### src/rtl/stopwatch_ctrl.sv
// stopwatch_ctrl
// Control FSM for a 4-digit BCD stopwatch built around an external
// cascaded decade-counter chain.
//
// Parameters:
//   DIV        clk cycles per count tick (2..2^20)
// Ports:
//   clk        system clock, rising-edge active
//   cr         asynchronous active-high reset
//   key_start  debounced start/stop button level (asynchronous)
//   key_lap    debounced lap button level (asynchronous)
//   key_clr    debounced clear button level (asynchronous)
//   bcd_in     live BCD count from the counter chain, [15:12] most significant
//   cnt_en     count-enable pulse to the least-significant decade counter
//   cnt_clr    one-cycle clear request to the counter chain
//   disp       BCD value for the display driver
//   state      FSM state (IDLE=00, RUN=01, STOP=10, LAP=11)
//   ovf        sticky overflow flag
module stopwatch_ctrl #(
    parameter int DIV = 500000
) (
    input  logic        clk,
    input  logic        cr,
    input  logic        key_start,
    input  logic        key_lap,
    input  logic        key_clr,
    input  logic [15:0] bcd_in,
    output logic        cnt_en,
    output logic        cnt_clr,
    output logic [15:0] disp,
    output logic [1:0]  state,
    output logic        ovf
);

    localparam logic [1:0] IDLE = 2'b00;
    localparam logic [1:0] RUN  = 2'b01;
    localparam logic [1:0] STOP = 2'b10;
    localparam logic [1:0] LAP  = 2'b11;

    localparam int PW = 20;
    localparam logic [PW-1:0] PRESC_MAX = PW'(DIV - 1);

    // Key vectors are ordered {clr, lap, start}.
    logic [2:0]    keys;
    logic [2:0]    sync1;
    logic [2:0]    sync2;
    logic [2:0]    prev;
    logic [2:0]    armed;
    logic [1:0]    settle;
    logic [2:0]    key_edge;
    logic [PW-1:0] presc;
    logic [15:0]   lap_reg;
    logic          running;
    logic          tick;
    logic          overflow;
    logic          ev_start;
    logic          ev_lap;
    logic          ev_clr;
    logic [1:0]    state_nxt;
    logic          ovf_nxt;
    logic          lap_load;
    logic          clr_act;

    assign keys = {key_clr, key_lap, key_start};

    // A key only acts on a rising edge seen after the synchronizer has
    // refilled following reset and the key has been observed low. This
    // keeps a button held through reset release from firing an event.
    assign key_edge = sync2 & ~prev & armed;

    // Priority clr > start > lap; only the winner is ever considered.
    assign ev_clr   = key_edge[2];
    assign ev_start = key_edge[0] & ~key_edge[2];
    assign ev_lap   = key_edge[1] & ~key_edge[2] & ~key_edge[0];

    assign running  = (state == RUN) || (state == LAP);
    assign tick     = running && (presc == PRESC_MAX);
    assign overflow = tick && (bcd_in == 16'h9999);
    assign cnt_en   = tick && !overflow;
    assign disp     = (state == LAP) ? lap_reg : bcd_in;

    // Next-state logic. An overflow tick overrides any key event that
    // arrives in the same cycle and parks the watch in STOP.
    always_comb begin
        state_nxt = state;
        ovf_nxt   = ovf;
        lap_load  = 1'b0;
        clr_act   = 1'b0;
        if (overflow) begin
            state_nxt = STOP;
            ovf_nxt   = 1'b1;
        end else begin
            case (state)
                IDLE: begin
                    if (ev_clr) begin
                        clr_act = 1'b1;
                    end else if (ev_start) begin
                        state_nxt = RUN;
                    end
                end
                RUN: begin
                    if (ev_start) begin
                        state_nxt = STOP;
                    end else if (ev_lap) begin
                        state_nxt = LAP;
                        lap_load  = 1'b1;
                    end
                end
                LAP: begin
                    if (ev_start) begin
                        state_nxt = STOP;
                    end else if (ev_lap) begin
                        state_nxt = RUN;
                    end
                end
                default: begin
                    if (ev_clr) begin
                        state_nxt = IDLE;
                        ovf_nxt   = 1'b0;
                        clr_act   = 1'b1;
                    end else if (ev_start && !ovf) begin
                        state_nxt = RUN;
                    end
                end
            endcase
        end
    end

    // Key synchronizers, edge detectors and the post-reset arming logic.
    always_ff @(posedge clk or posedge cr) begin
        if (cr) begin
            sync1  <= 3'b000;
            sync2  <= 3'b000;
            prev   <= 3'b000;
            armed  <= 3'b000;
            settle <= 2'd0;
        end else begin
            sync1 <= keys;
            sync2 <= sync1;
            prev  <= sync2;
            if (settle != 2'd2) begin
                settle <= settle + 2'd1;
            end
            armed <= armed | ({3{settle == 2'd2}} & ~sync2);
        end
    end

    // Prescaler runs only while counting and sits at zero otherwise, so
    // every resumed run starts with a full tick period.
    always_ff @(posedge clk or posedge cr) begin
        if (cr) begin
            presc <= '0;
        end else if (running && !(presc == PRESC_MAX)) begin
            presc <= presc + 1'b1;
        end else begin
            presc <= '0;
        end
    end

    // FSM state, sticky overflow, lap capture and registered clear pulse.
    always_ff @(posedge clk or posedge cr) begin
        if (cr) begin
            state   <= IDLE;
            ovf     <= 1'b0;
            lap_reg <= 16'h0000;
            cnt_clr <= 1'b0;
        end else begin
            state   <= state_nxt;
            ovf     <= ovf_nxt;
            cnt_clr <= clr_act;
            if (lap_load) begin
                lap_reg <= bcd_in;
            end
        end
    end

endmodule

### config.mk
export PLATFORM = ihp-sg13g2
export DESIGN_NAME = stopwatch_ctrl
export DESIGN_NICKNAME = d
export VERILOG_FILES = /design/src/rtl/stopwatch_ctrl.sv
export SDC_FILE = /design/constraint.sdc
export NUM_CORES = 1
export LEC_CHECK = 0
export CAP_MARGIN = 20
export CORE_MARGIN = 24
export CORE_UTILIZATION = 25
export DETAILED_ROUTE_END_ITERATION = 10
export DONT_BUFFER_PORTS = 1
export GPL_ROUTABILITY_DRIVEN = 0
export PLACE_DENSITY = 0.44
export SETUP_SLACK_MARGIN = 0.1
export SYNTH_ARGS = -nofsm -noshare
export SYNTH_HDL_FRONTEND = slang
export SYNTH_SLANG_ARGS = --single-unit
### constraint.sdc
create_clock -name clk -period 1.1 [get_ports clk]
set_input_delay 0.055 -clock clk [delete_from_list [all_inputs] [get_ports clk]]
set_output_delay 0.055 -clock clk [all_outputs]
set_load 0.01 [all_outputs]
==> results of run 1 <==
-- where the power goes --
group | total, W | internal [W] | switching (W)
combinational | 0.000908 | 0.000556 | 0.000352
sequential | 0.00328 | 0.00314 | 0.000145
clock | 0.000791 | 0.000358 | 0.000432
-- critical path, stage by stage (launching register included) --
cell      delay [ns]
dfrbpq_1        0.18
inv_1           0.03
nand4_1         0.17
buf_1           0.11
buf_1           0.07
buf_1           0.07
buf_1           0.07
buf_1           0.06
buf_1           0.07
mux2_1          0.12
o21ai_1         0.08
nand2_1         0.06
-- cells by family after synthesis --
| kind of cell | count (synthesis) | share of synthesized area |
|---|---|---|
| multiplexers | 33 | 0.133 |
| AND/OR/NAND/NOR | 85 | 0.173 |
| flip-flops | 54 | 0.576 |
| AO/OA/AOI/OAI | 11 | 0.0237 |
| XOR/XNOR | 20 | 0.0632 |
| buffers and inverters | 18 | 0.0312 |
-- metrics by stage --
stage          setup slack (ns)   util  hold WS, ns  instance area, um2
5_1_grt                  -0.181  0.334        0.152                5980
3_3_place_gp            -0.0251  0.282       0.0875                5040
2_1_floorplan           -0.0535      -       0.0872                4630
6_report                 -0.102  0.334        0.130                5980
4_1_cts                 -0.0482  0.327      -0.0511                5860
3_5_place_dp            -0.0390  0.282       0.0876                5040
-- placed cells by master, fill, tap and decap left out, types with 3 or more instances in the layout --
| cell | instances |
|---|---|
| and2_1 | 3 |
| buf_1 | 65 |
| buf_16 | 3 |
| buf_2 | 6 |
| buf_4 | 13 |
| buf_8 | 7 |
| dfrbpq_1 | 46 |
| dfrbpq_2 | 8 |
| dlygate4sd3_1 | 20 |
| inv_1 | 13 |
| mux2_1 | 27 |
| mux2_2 | 6 |
| nand2_1 | 10 |
| nand2_2 | 3 |
| nand3_1 | 14 |
| nand4_1 | 8 |
| nor2_1 | 9 |
| nor2_2 | 18 |
| nor3_1 | 3 |
| nor4_2 | 4 |
| o21ai_1 | 7 |
| xnor2_1 | 5 |
| xor2_1 | 15 |
-- final timing paths --
kind	cells after the start	endpoint	slack (ns)	start
setup / recovery	11	state[1]	-0.10	prev[1]
hold / removal	5	ovf	0.13	bcd_in[7]
setup reg to reg	11	state[1]	-0.10	prev[1]
hold reg to reg	0	sync2[2]	0.20	sync1[2]
max in group asynchronous	4	lap_reg[0]	0.33	cr
min in group asynchronous	2	sync1[0]	0.39	cr
-- area by class of cell --
type / instances / area [um2]
multi-input cells: 149 / 1900
fillers: 1140 / 11900
clock buffers: 14 / 167
inverters: 12 / 67.1
clock inverters: 2 / 10.9
repair buffers: 100 / 1180
flip-flops and latches: 54 / 2660
-- Yosys cell counts --
cell type / instances
buf_2: 1
nand4_1: 8
buf_8: 2
nor3_1: 4
a22oi_1: 2
nor2b_1: 2
mux2_1: 27
nor4_1: 1
xor2_1: 15
nand3b_1: 2
nor3_2: 1
buf_1: 3
mux2_2: 6
and2_1: 3
o21ai_1: 7
nor2_1: 27
nand3_1: 14
and3_1: 2
or4_1: 1
dfrbpq_1: 54
inv_1: 12
xnor2_1: 5
and4_1: 1
nand2b_1: 2
a21oi_2: 1
nor4_2: 3
a21oi_1: 1
nand2_1: 13
and4_2: 1
-- metal layers --
metal	vias to the layer above	share of wire	routed length, um
Metal3	21	0.50	4200
Metal1	1023	-	-
Metal2	844	0.49	4120
Metal5	-	0	0
Metal4	0	0.012	99
-- repair_timing --
action / 4_1_cts / 5_1_grt
hold buffers: 19 / 1
endpoints found under the setup margin: 54 / 54
resized for setup: 32 / 13
setup buffers: 16 / 4
pin swaps: 22 / 8
endpoints found under the hold margin: 20 / 1
==> flow_metrics.tcl, run 1 <==
set metrics [dict create \
    p_leak_nw 784 \
    violations "setup timing" \
    dieArea_mm2 0.0337 \
    crit_path_start_kind "register" \
    cts_buffers 9 \
    criticalPathCategory "reg -> reg" \
    area_delta_synth_final_pct 30.4 \
    instances_no_fill 331 \
    numClockSinks 54 \
    dp_hpwl_um 6090 \
    synth.distinct_cells 29 \
    hold_path_class "in -> reg" \
    cp_max_fo 2 \
    fin_crit_ns 1.20 \
    syn_area_mm2 0.00459 \
    largest_reg_flops 20 \
    via_per_inst 5.70 \
    dp_cells 275 \
    ios 42 \
    root_buffer "buf_4" \
    clk_pin_slew_ns 0.05 \
    maxCapViolations 0 \
    synth_nets 242 \
    finalCritPeriodShare 1.09 \
    netlist.area_leader.share 0.576 \
    num_vias 1888 \
    use_metal4 0 \
    ys_seq_area_frac 0.576 \
    syn_inst 221 \
    tightest_slew_ns 0.223 \
    antenna_left 0 \
    slew_viol_final 0 \
    ir_drop_mv 3.82 \
    cts_buffer_depth 2 \
    rows 35 \
    grt_pass1_wl_um 13500 \
    ys_warn_count 1 \
    ys_ff_latch 54 \
    critPathArrivalTime_ns 1.33 \
    max_clock_freq_mhz 832 \
    avgSynthCellArea_um2 20.8 \
    layout-drive-gt1-share 0.227 \
    core_mm2 0.0179 \
    use_metal3 0.0637 \
    grt_antenna_before_repair 0 \
    setup_viol_count_final 36 \
    nNetsFinal 347 \
    grtUsageTotal 0.0357 \
    overflow 0 \
    tritoncts "built" \
    port_buffers 0 \
    status "finished, violations left" \
    rsz0062_at_grt "true" \
    total_power_w 0.00498 \
    clock_latency_ns 0.23 \
    grt_max_degree 9 \
    htreeDepth 3 \
    drcViolationCount 0 \
    skew_ns 0.00552 \
    taps 0 \
    fin_tns_setup_ns -1.06 \
    powerDensity_mw_per_mm2 833 \
    routed_wl_um 8420 \
    drtIter0Drc 112 \
    first_pass_iters 4 \
    initial_utilization 0.256 \
    synth_top_cell_by_area "dfrbpq_1" \
    synthTopCellsByArea "dfrbpq_1, mux2_1, xor2_1" \
    drv_fanout 0 \
    die_x_um 184 \
    die_h_um 184 \
    cp.required_ns 1.22 \
    avgRoutedWirePerCell_um 25.4 \
    fin_ws_ns -0.102 \
    critPathCaptureType "register" \
    grt_busiest_layer "Metal2" \
    grt_pass1_vias 2065 \
    diodes 0 \
    metal2_usage 0.0809 \
    hold_viol_final 0 \
    maxSlewHeadroom 0.911 \
]
(Power assumes the default switching activity.)
==> run 2: changes to the inputs <==
Settings changed: CORE_MARGIN 24 to 22, RECOVER_POWER from default to 25.
==> run 2 against run 1 <==
The run still ends with setup timing unresolved. Wire length down 4.4%. Critical endpoint is now lap_reg[8]. Cell count is 4.2% lower. Via count down 4.1%. Register-to-register slack gained 0.03 ns. Global-route usage decreased by 0.12 points.
==> flow_metrics.tcl, run 2 (synthesis gave the netlist of run 1 again) <==
set metrics [dict create \
    status "finished, violations left" \
    violations "setup timing" \
    layout_common_cells "buf_1, dfrbpq_1, mux2_1" \
    tightest_slew_ns 0.233 \
    p_leak_nw 790 \
    critPathCaptureType "register" \
    grt_antenna_before_repair 0 \
    antenna_left 0 \
    grt_pass1_wl_um 12400 \
    dp_hpwl_um 5990 \
    layout-drive-gt1-share 0.240 \
    criticalPathCategory "reg -> reg" \
    slew_viol_final 0 \
    cp_max_fo 8 \
    taps 0 \
    rows 35 \
    setup_viol_count_final 34 \
    htreeDepth 3 \
    fin_tns_setup_ns -1.53 \
    dieArea_mm2 0.0322 \
    fin_crit_ns 1.17 \
    first_pass_iters 4 \
    fin_ws_ns -0.0670 \
    crit_buf_inv 1 \
    routed_wl_um 8050 \
    critPathArrivalTime_ns 1.28 \
    overflow 0 \
    cts_buffers 9 \
    cp.required_ns 1.22 \
    skew_ns 0.00702 \
    dp_cells 268 \
    core_mm2 0.0179 \
    finalCritPeriodShare 1.06 \
    numClockSinks 54 \
    nNetsFinal 333 \
    ios 42 \
    largest_reg_flops 20 \
    num_vias 1811 \
    maxSlewHeadroom 0.907 \
    final_common_cell "buf_1" \
    avgRoutedWirePerCell_um 25.4 \
    diodes 0 \
    cts_buffer_depth 2 \
    path_cells "nor4_2, nand4_1, nor3_2, a21oi_2, buf_8, mux2_2" \
    drtIter0Drc 67 \
    root_buffer "buf_4" \
    hold_viol_final 0 \
    area_delta_synth_final_pct 27.2 \
    initial_utilization 0.256 \
    num-fill-cells 1155 \
    die_x_um 180 \
    cp_slowest_stage_delay_ns 0.20 \
    instances_no_fill 317 \
    crit_path_start_kind "register" \
    ir_drop_mv 5.37 \
    grtUsageTotal 0.0346 \
    grt_max_degree 9 \
    path_delay_family "simple AND/OR/NAND/NOR gates" \
    max_clock_freq_mhz 857 \
    clk_pin_slew_ns 0.05 \
    clock_latency_ns 0.23 \
    hold_path_class "in -> async" \
    grt_pass1_vias 2012 \
    port_buffers 0 \
    rsz0062_at_grt "true" \
    tritoncts "built" \
    via_per_inst 5.71 \
    maxCapViolations 0 \
    drcViolationCount 0 \
    die_h_um 180 \
    powerDensity_mw_per_mm2 845 \
    whs_ns 0.120 \
    cpMaxStageDelayCell "dfrbpq_2" \
    drv_fanout 0 \
]
## run 2: stage by stage
step / utilization / instance area [um2] / worst slack (ns) / total power (W)
after floorplan: - / 4630 / -0.0535 / 0.00379
after global placement: 0.278 / 4980 / -0.0348 / 0.00397
after detailed placement: 0.278 / 4980 / -0.0712 / 0.00396
after CTS: 0.321 / 5740 / -0.0751 / 0.00494
after global routing: 0.326 / 5840 / -0.130 / 0.00516
final: 0.326 / 5840 / -0.0670 / 0.00493
## run 2: layout make-up
type / instances / area (um2) / share of cell area
clock buffer: 14 / 167 / 0.0286
clock inverter: 2 / 10.9 / 0.00187
inverter: 12 / 65.3 / 0.0112
multi-input combinational: 149 / 1910 / 0.328
sequential: 54 / 2660 / 0.456
timing repair buffer: 86 / 1020 / 0.175
## run 2: worst paths after layout
check	to	startpoint	slack (ns)	cells past startpoint
min	state[1]	cr	0.12	1
max	lap_reg[8]	presc[11]	-0.07	6
max in group asynchronous	lap_reg[13]	cr	0.53	3
min reg2reg	sync2[0]	sync1[0]	0.20	0
max reg2reg	lap_reg[8]	presc[11]	-0.07	6
min in group clk	state[1]	bcd_in[7]	0.14	5
## run 2: metal layers
metal / wire, um / track usage / up-vias / share of wire
Metal1: - / - / 992 / -
Metal2: 3900 / 0.0780 / 815 / 0.49
Metal3: 4130 / 0.0620 / 4 / 0.51
Metal4: 15 / 0 / 0 / 0.0019
Metal5: 0 / 0 / - / 0
## run 2: what timing repair did
item                                   in CTS  in global routing
resized for setup                          36                 11
setup endpoints to repair                  54                 54
hold buffers                               18                  1
endpoints found under the hold margin      19                  1
pin swaps                                  18                 12
setup buffers                              10                  4
## run 2: power by group
group	total, W	switching (W)	internal, W
Clock	0.000786	0.000426	0.000358
Sequential	0.00327	0.000135	0.00314
Combinational	0.000873	0.000350	0.000523
==> run 3: changes to the inputs <==
==> constraint.sdc (replaced) <==
create_clock -name clk -period 1.1 [get_ports clk]
set_input_delay 0.165 -clock clk [delete_from_list [all_inputs] [get_ports clk]]
set_output_delay 0.165 -clock clk [all_outputs]
set_load 0.01 [all_outputs]
==> run 3 against run 2 <==
Critical path depth decreased by 2. Total power decreased by 1.4%. Cell count decreased by 2.2%. Wire length decreased by 2.5%. Largest cell class unchanged. The run still ends with setup timing unresolved. Sequential power about the same. Cell area decreased by 3.8%. Count of clock-buffer cells in the layout decreased by 1. Clock power decreased by 2%. Core utilization decreased by 1.2 points. Register-to-register slack about the same. Via count decreased by 0.83%. Worst setup slack got worse by 0.056 ns.
==> flow_metrics.tcl, run 3 (synthesis gave the netlist of run 1 again) <==
set metrics [dict create \
    layout-drive-gt1-share 0.242 \
    wl_metal4_um 50 \
    clk_pin_slew_ns 0.05 \
    crit_path_start_kind "register" \
    wl_metal3_um 4000 \
    slew_viol_final 0 \
    num_vias 1796 \
    internal_power_w 0.00397 \
    ir_drop_mv 6.06 \
    root_buffer "buf_4" \
    diodes 0 \
    hold_viol_final 0 \
    skew_ns 0.00638 \
    criticalPathCategory "reg -> out" \
    final_common_cell "buf_1" \
    grt_antenna_before_repair 0 \
    initial_utilization 0.256 \
    swShare 0.183 \
    die_h_um 180 \
    dp_hpwl_um 6050 \
    clkPwrFrac 0.158 \
    r2r-end "lap_reg[8]" \
    hold_path_class "in -> reg" \
    tightest_slew_ns 0.223 \
    htreeDepth 3 \
    clock_latency_ns 0.23 \
    powerDensity_mw_per_mm2 866 \
    setup_viol_count_final 32 \
    numClockSinks 54 \
    timing.rr.start "presc[11]" \
    status "finished, violations left" \
    nNetsFinal 327 \
    dieArea_mm2 0.0322 \
    grtUsageTotal 0.0339 \
    routed_wl_um 7840 \
    reg2reg_slack_ns -0.07 \
    critPathArrivalTime_ns 1.06 \
    fin_util 0.313 \
    num-fill-cells 1178 \
    critPathCaptureType "primary output" \
    ios 42 \
    endpoint "cnt_en" \
    maxCapViolations 0 \
    drv_fanout 0 \
    p_switching_w 0.000892 \
    pwr-share-comb 0.169 \
    cts_buffer_depth 2 \
    die_x_um 180 \
    rsz0062_at_grt "true" \
    finalInstanceArea_mm2 0.00561 \
    drt-metal2-wl_um 3800 \
    drtIter0Drc 57 \
    fin_ws_ns -0.123 \
    overflow 0 \
    drcViolationCount 0 \
    fin_crit_ns 1.22 \
    violations "setup timing" \
    p_leak_nw 797 \
    cp_max_fo 2 \
    reg2reg_depth 6 \
    cp.required_ns 0.94 \
    grt_pass1_wl_um 12200 \
    maxSlewHeadroom 0.911 \
    area_delta_synth_final_pct 22.3 \
    core_mm2 0.0179 \
    tritoncts "built" \
    antenna_left 0 \
    cts_buffers 9 \
    layout_common_cells "buf_1, dfrbpq_1, mux2_1" \
    rows 35 \
    via_per_inst 5.79 \
    seq_power_share 0.673 \
    grt_max_degree 9 \
    worstSetupStartpoint "presc[11]" \
    max_clock_freq_mhz 817 \
    first_pass_iters 4 \
    avgRoutedWirePerCell_um 25.3 \
    finalCritPeriodShare 1.11 \
    place_area_mm2 0.00507 \
    taps 0 \
    grt_pass1_vias 1977 \
    port_buffers 0 \
    largest_reg_flops 20 \
]
[run 3: changes by cell type in the layout (fill, tap and decap cells not counted), moves of 2 or more]
| cell | delta |
|---|---|
| dlygate4sd3_1 | -16 |
| buf_1 | +6 |
| buf_2 | +6 |
| nor2_1 | +3 |
| nor2_2 | -3 |
| buf_4 | -2 |
| mux2_1 | +2 |
| mux2_2 | -2 |
[run 3: power by group through the flow]
stage                     Combinational (W)  Sequential [W]  Clock, W
after floorplan                    0.000505         0.00329         0
after global placement             0.000683         0.00332         0
after detailed placement           0.000689         0.00332         0
after CTS                          0.000827         0.00328  0.000793
after global routing               0.000892         0.00330  0.000861
final                              0.000822         0.00327  0.000767
[run 3: critical path, cell delays in order (launching register included)]
cell and delay (ns):
dfrbpq_2 0.20, nor4_2 0.15, nand4_1 0.17, nor3_2 0.14, nor2b_2 0.18
[run 3: metrics by stage]
| step | setup TNS [ns] | hold WS (ns) | worst slack (ns) | power, W | instances |
|---|---|---|---|---|---|
| after floorplan | -0.535 | 0.184 | -0.0535 | 0.00379 | 221 |
| after global placement | -0.0677 | 0.184 | -0.0106 | 0.00401 | 276 |
| after detailed placement | -0.900 | 0.186 | -0.0708 | 0.00401 | 276 |
| after CTS | -1.37 | 0.0432 | -0.163 | 0.00490 | 305 |
| after global routing | -4.26 | 0.0273 | -0.224 | 0.00506 | 310 |
| final | -1.14 | 0.0591 | -0.123 | 0.00486 | 310 |
[run 3: layout make-up]
type | count | area, um2 | share of cell area
multi-input cells | 149 | 1910 | 0.339
clock buffers | 13 | 160 | 0.0284
repair buffers | 80 | 813 | 0.145
flip-flops and latches | 54 | 2660 | 0.474
clock inverters | 2 | 10.9 | 0.00194
inverters | 12 | 65.3 | 0.0116
[run 3: worst min-delay path by stage]
stage                            end  startpoint  slack, ns  cells after the start
after detailed placement    sync2[0]    sync1[0]       0.19                      0
after CTS                 lap_reg[1]   bcd_in[1]       0.04                      1
after floorplan             sync2[0]    sync1[0]       0.18                      0
final                     lap_reg[1]   bcd_in[1]       0.06                      1
after global placement      sync2[0]    sync1[0]       0.18                      0
after global routing      lap_reg[3]   bcd_in[3]       0.03                      1
[run 3: timing repair]
action,in CTS,in global routing
setup endpoints to repair,54,54
resized for setup,33,6
setup buffers,11,5
hold buffers,3,0
pin swaps,23,17
hold endpoints to repair,3,0
[run 3: routing by layer]
layer	up-vias	part of all wire	GRT usage
Metal2	817	0.48	0.0744
Metal5	-	0	0
Metal3	4	0.51	0.0623
Metal4	0	0.0064	0
Metal1	975	-	-
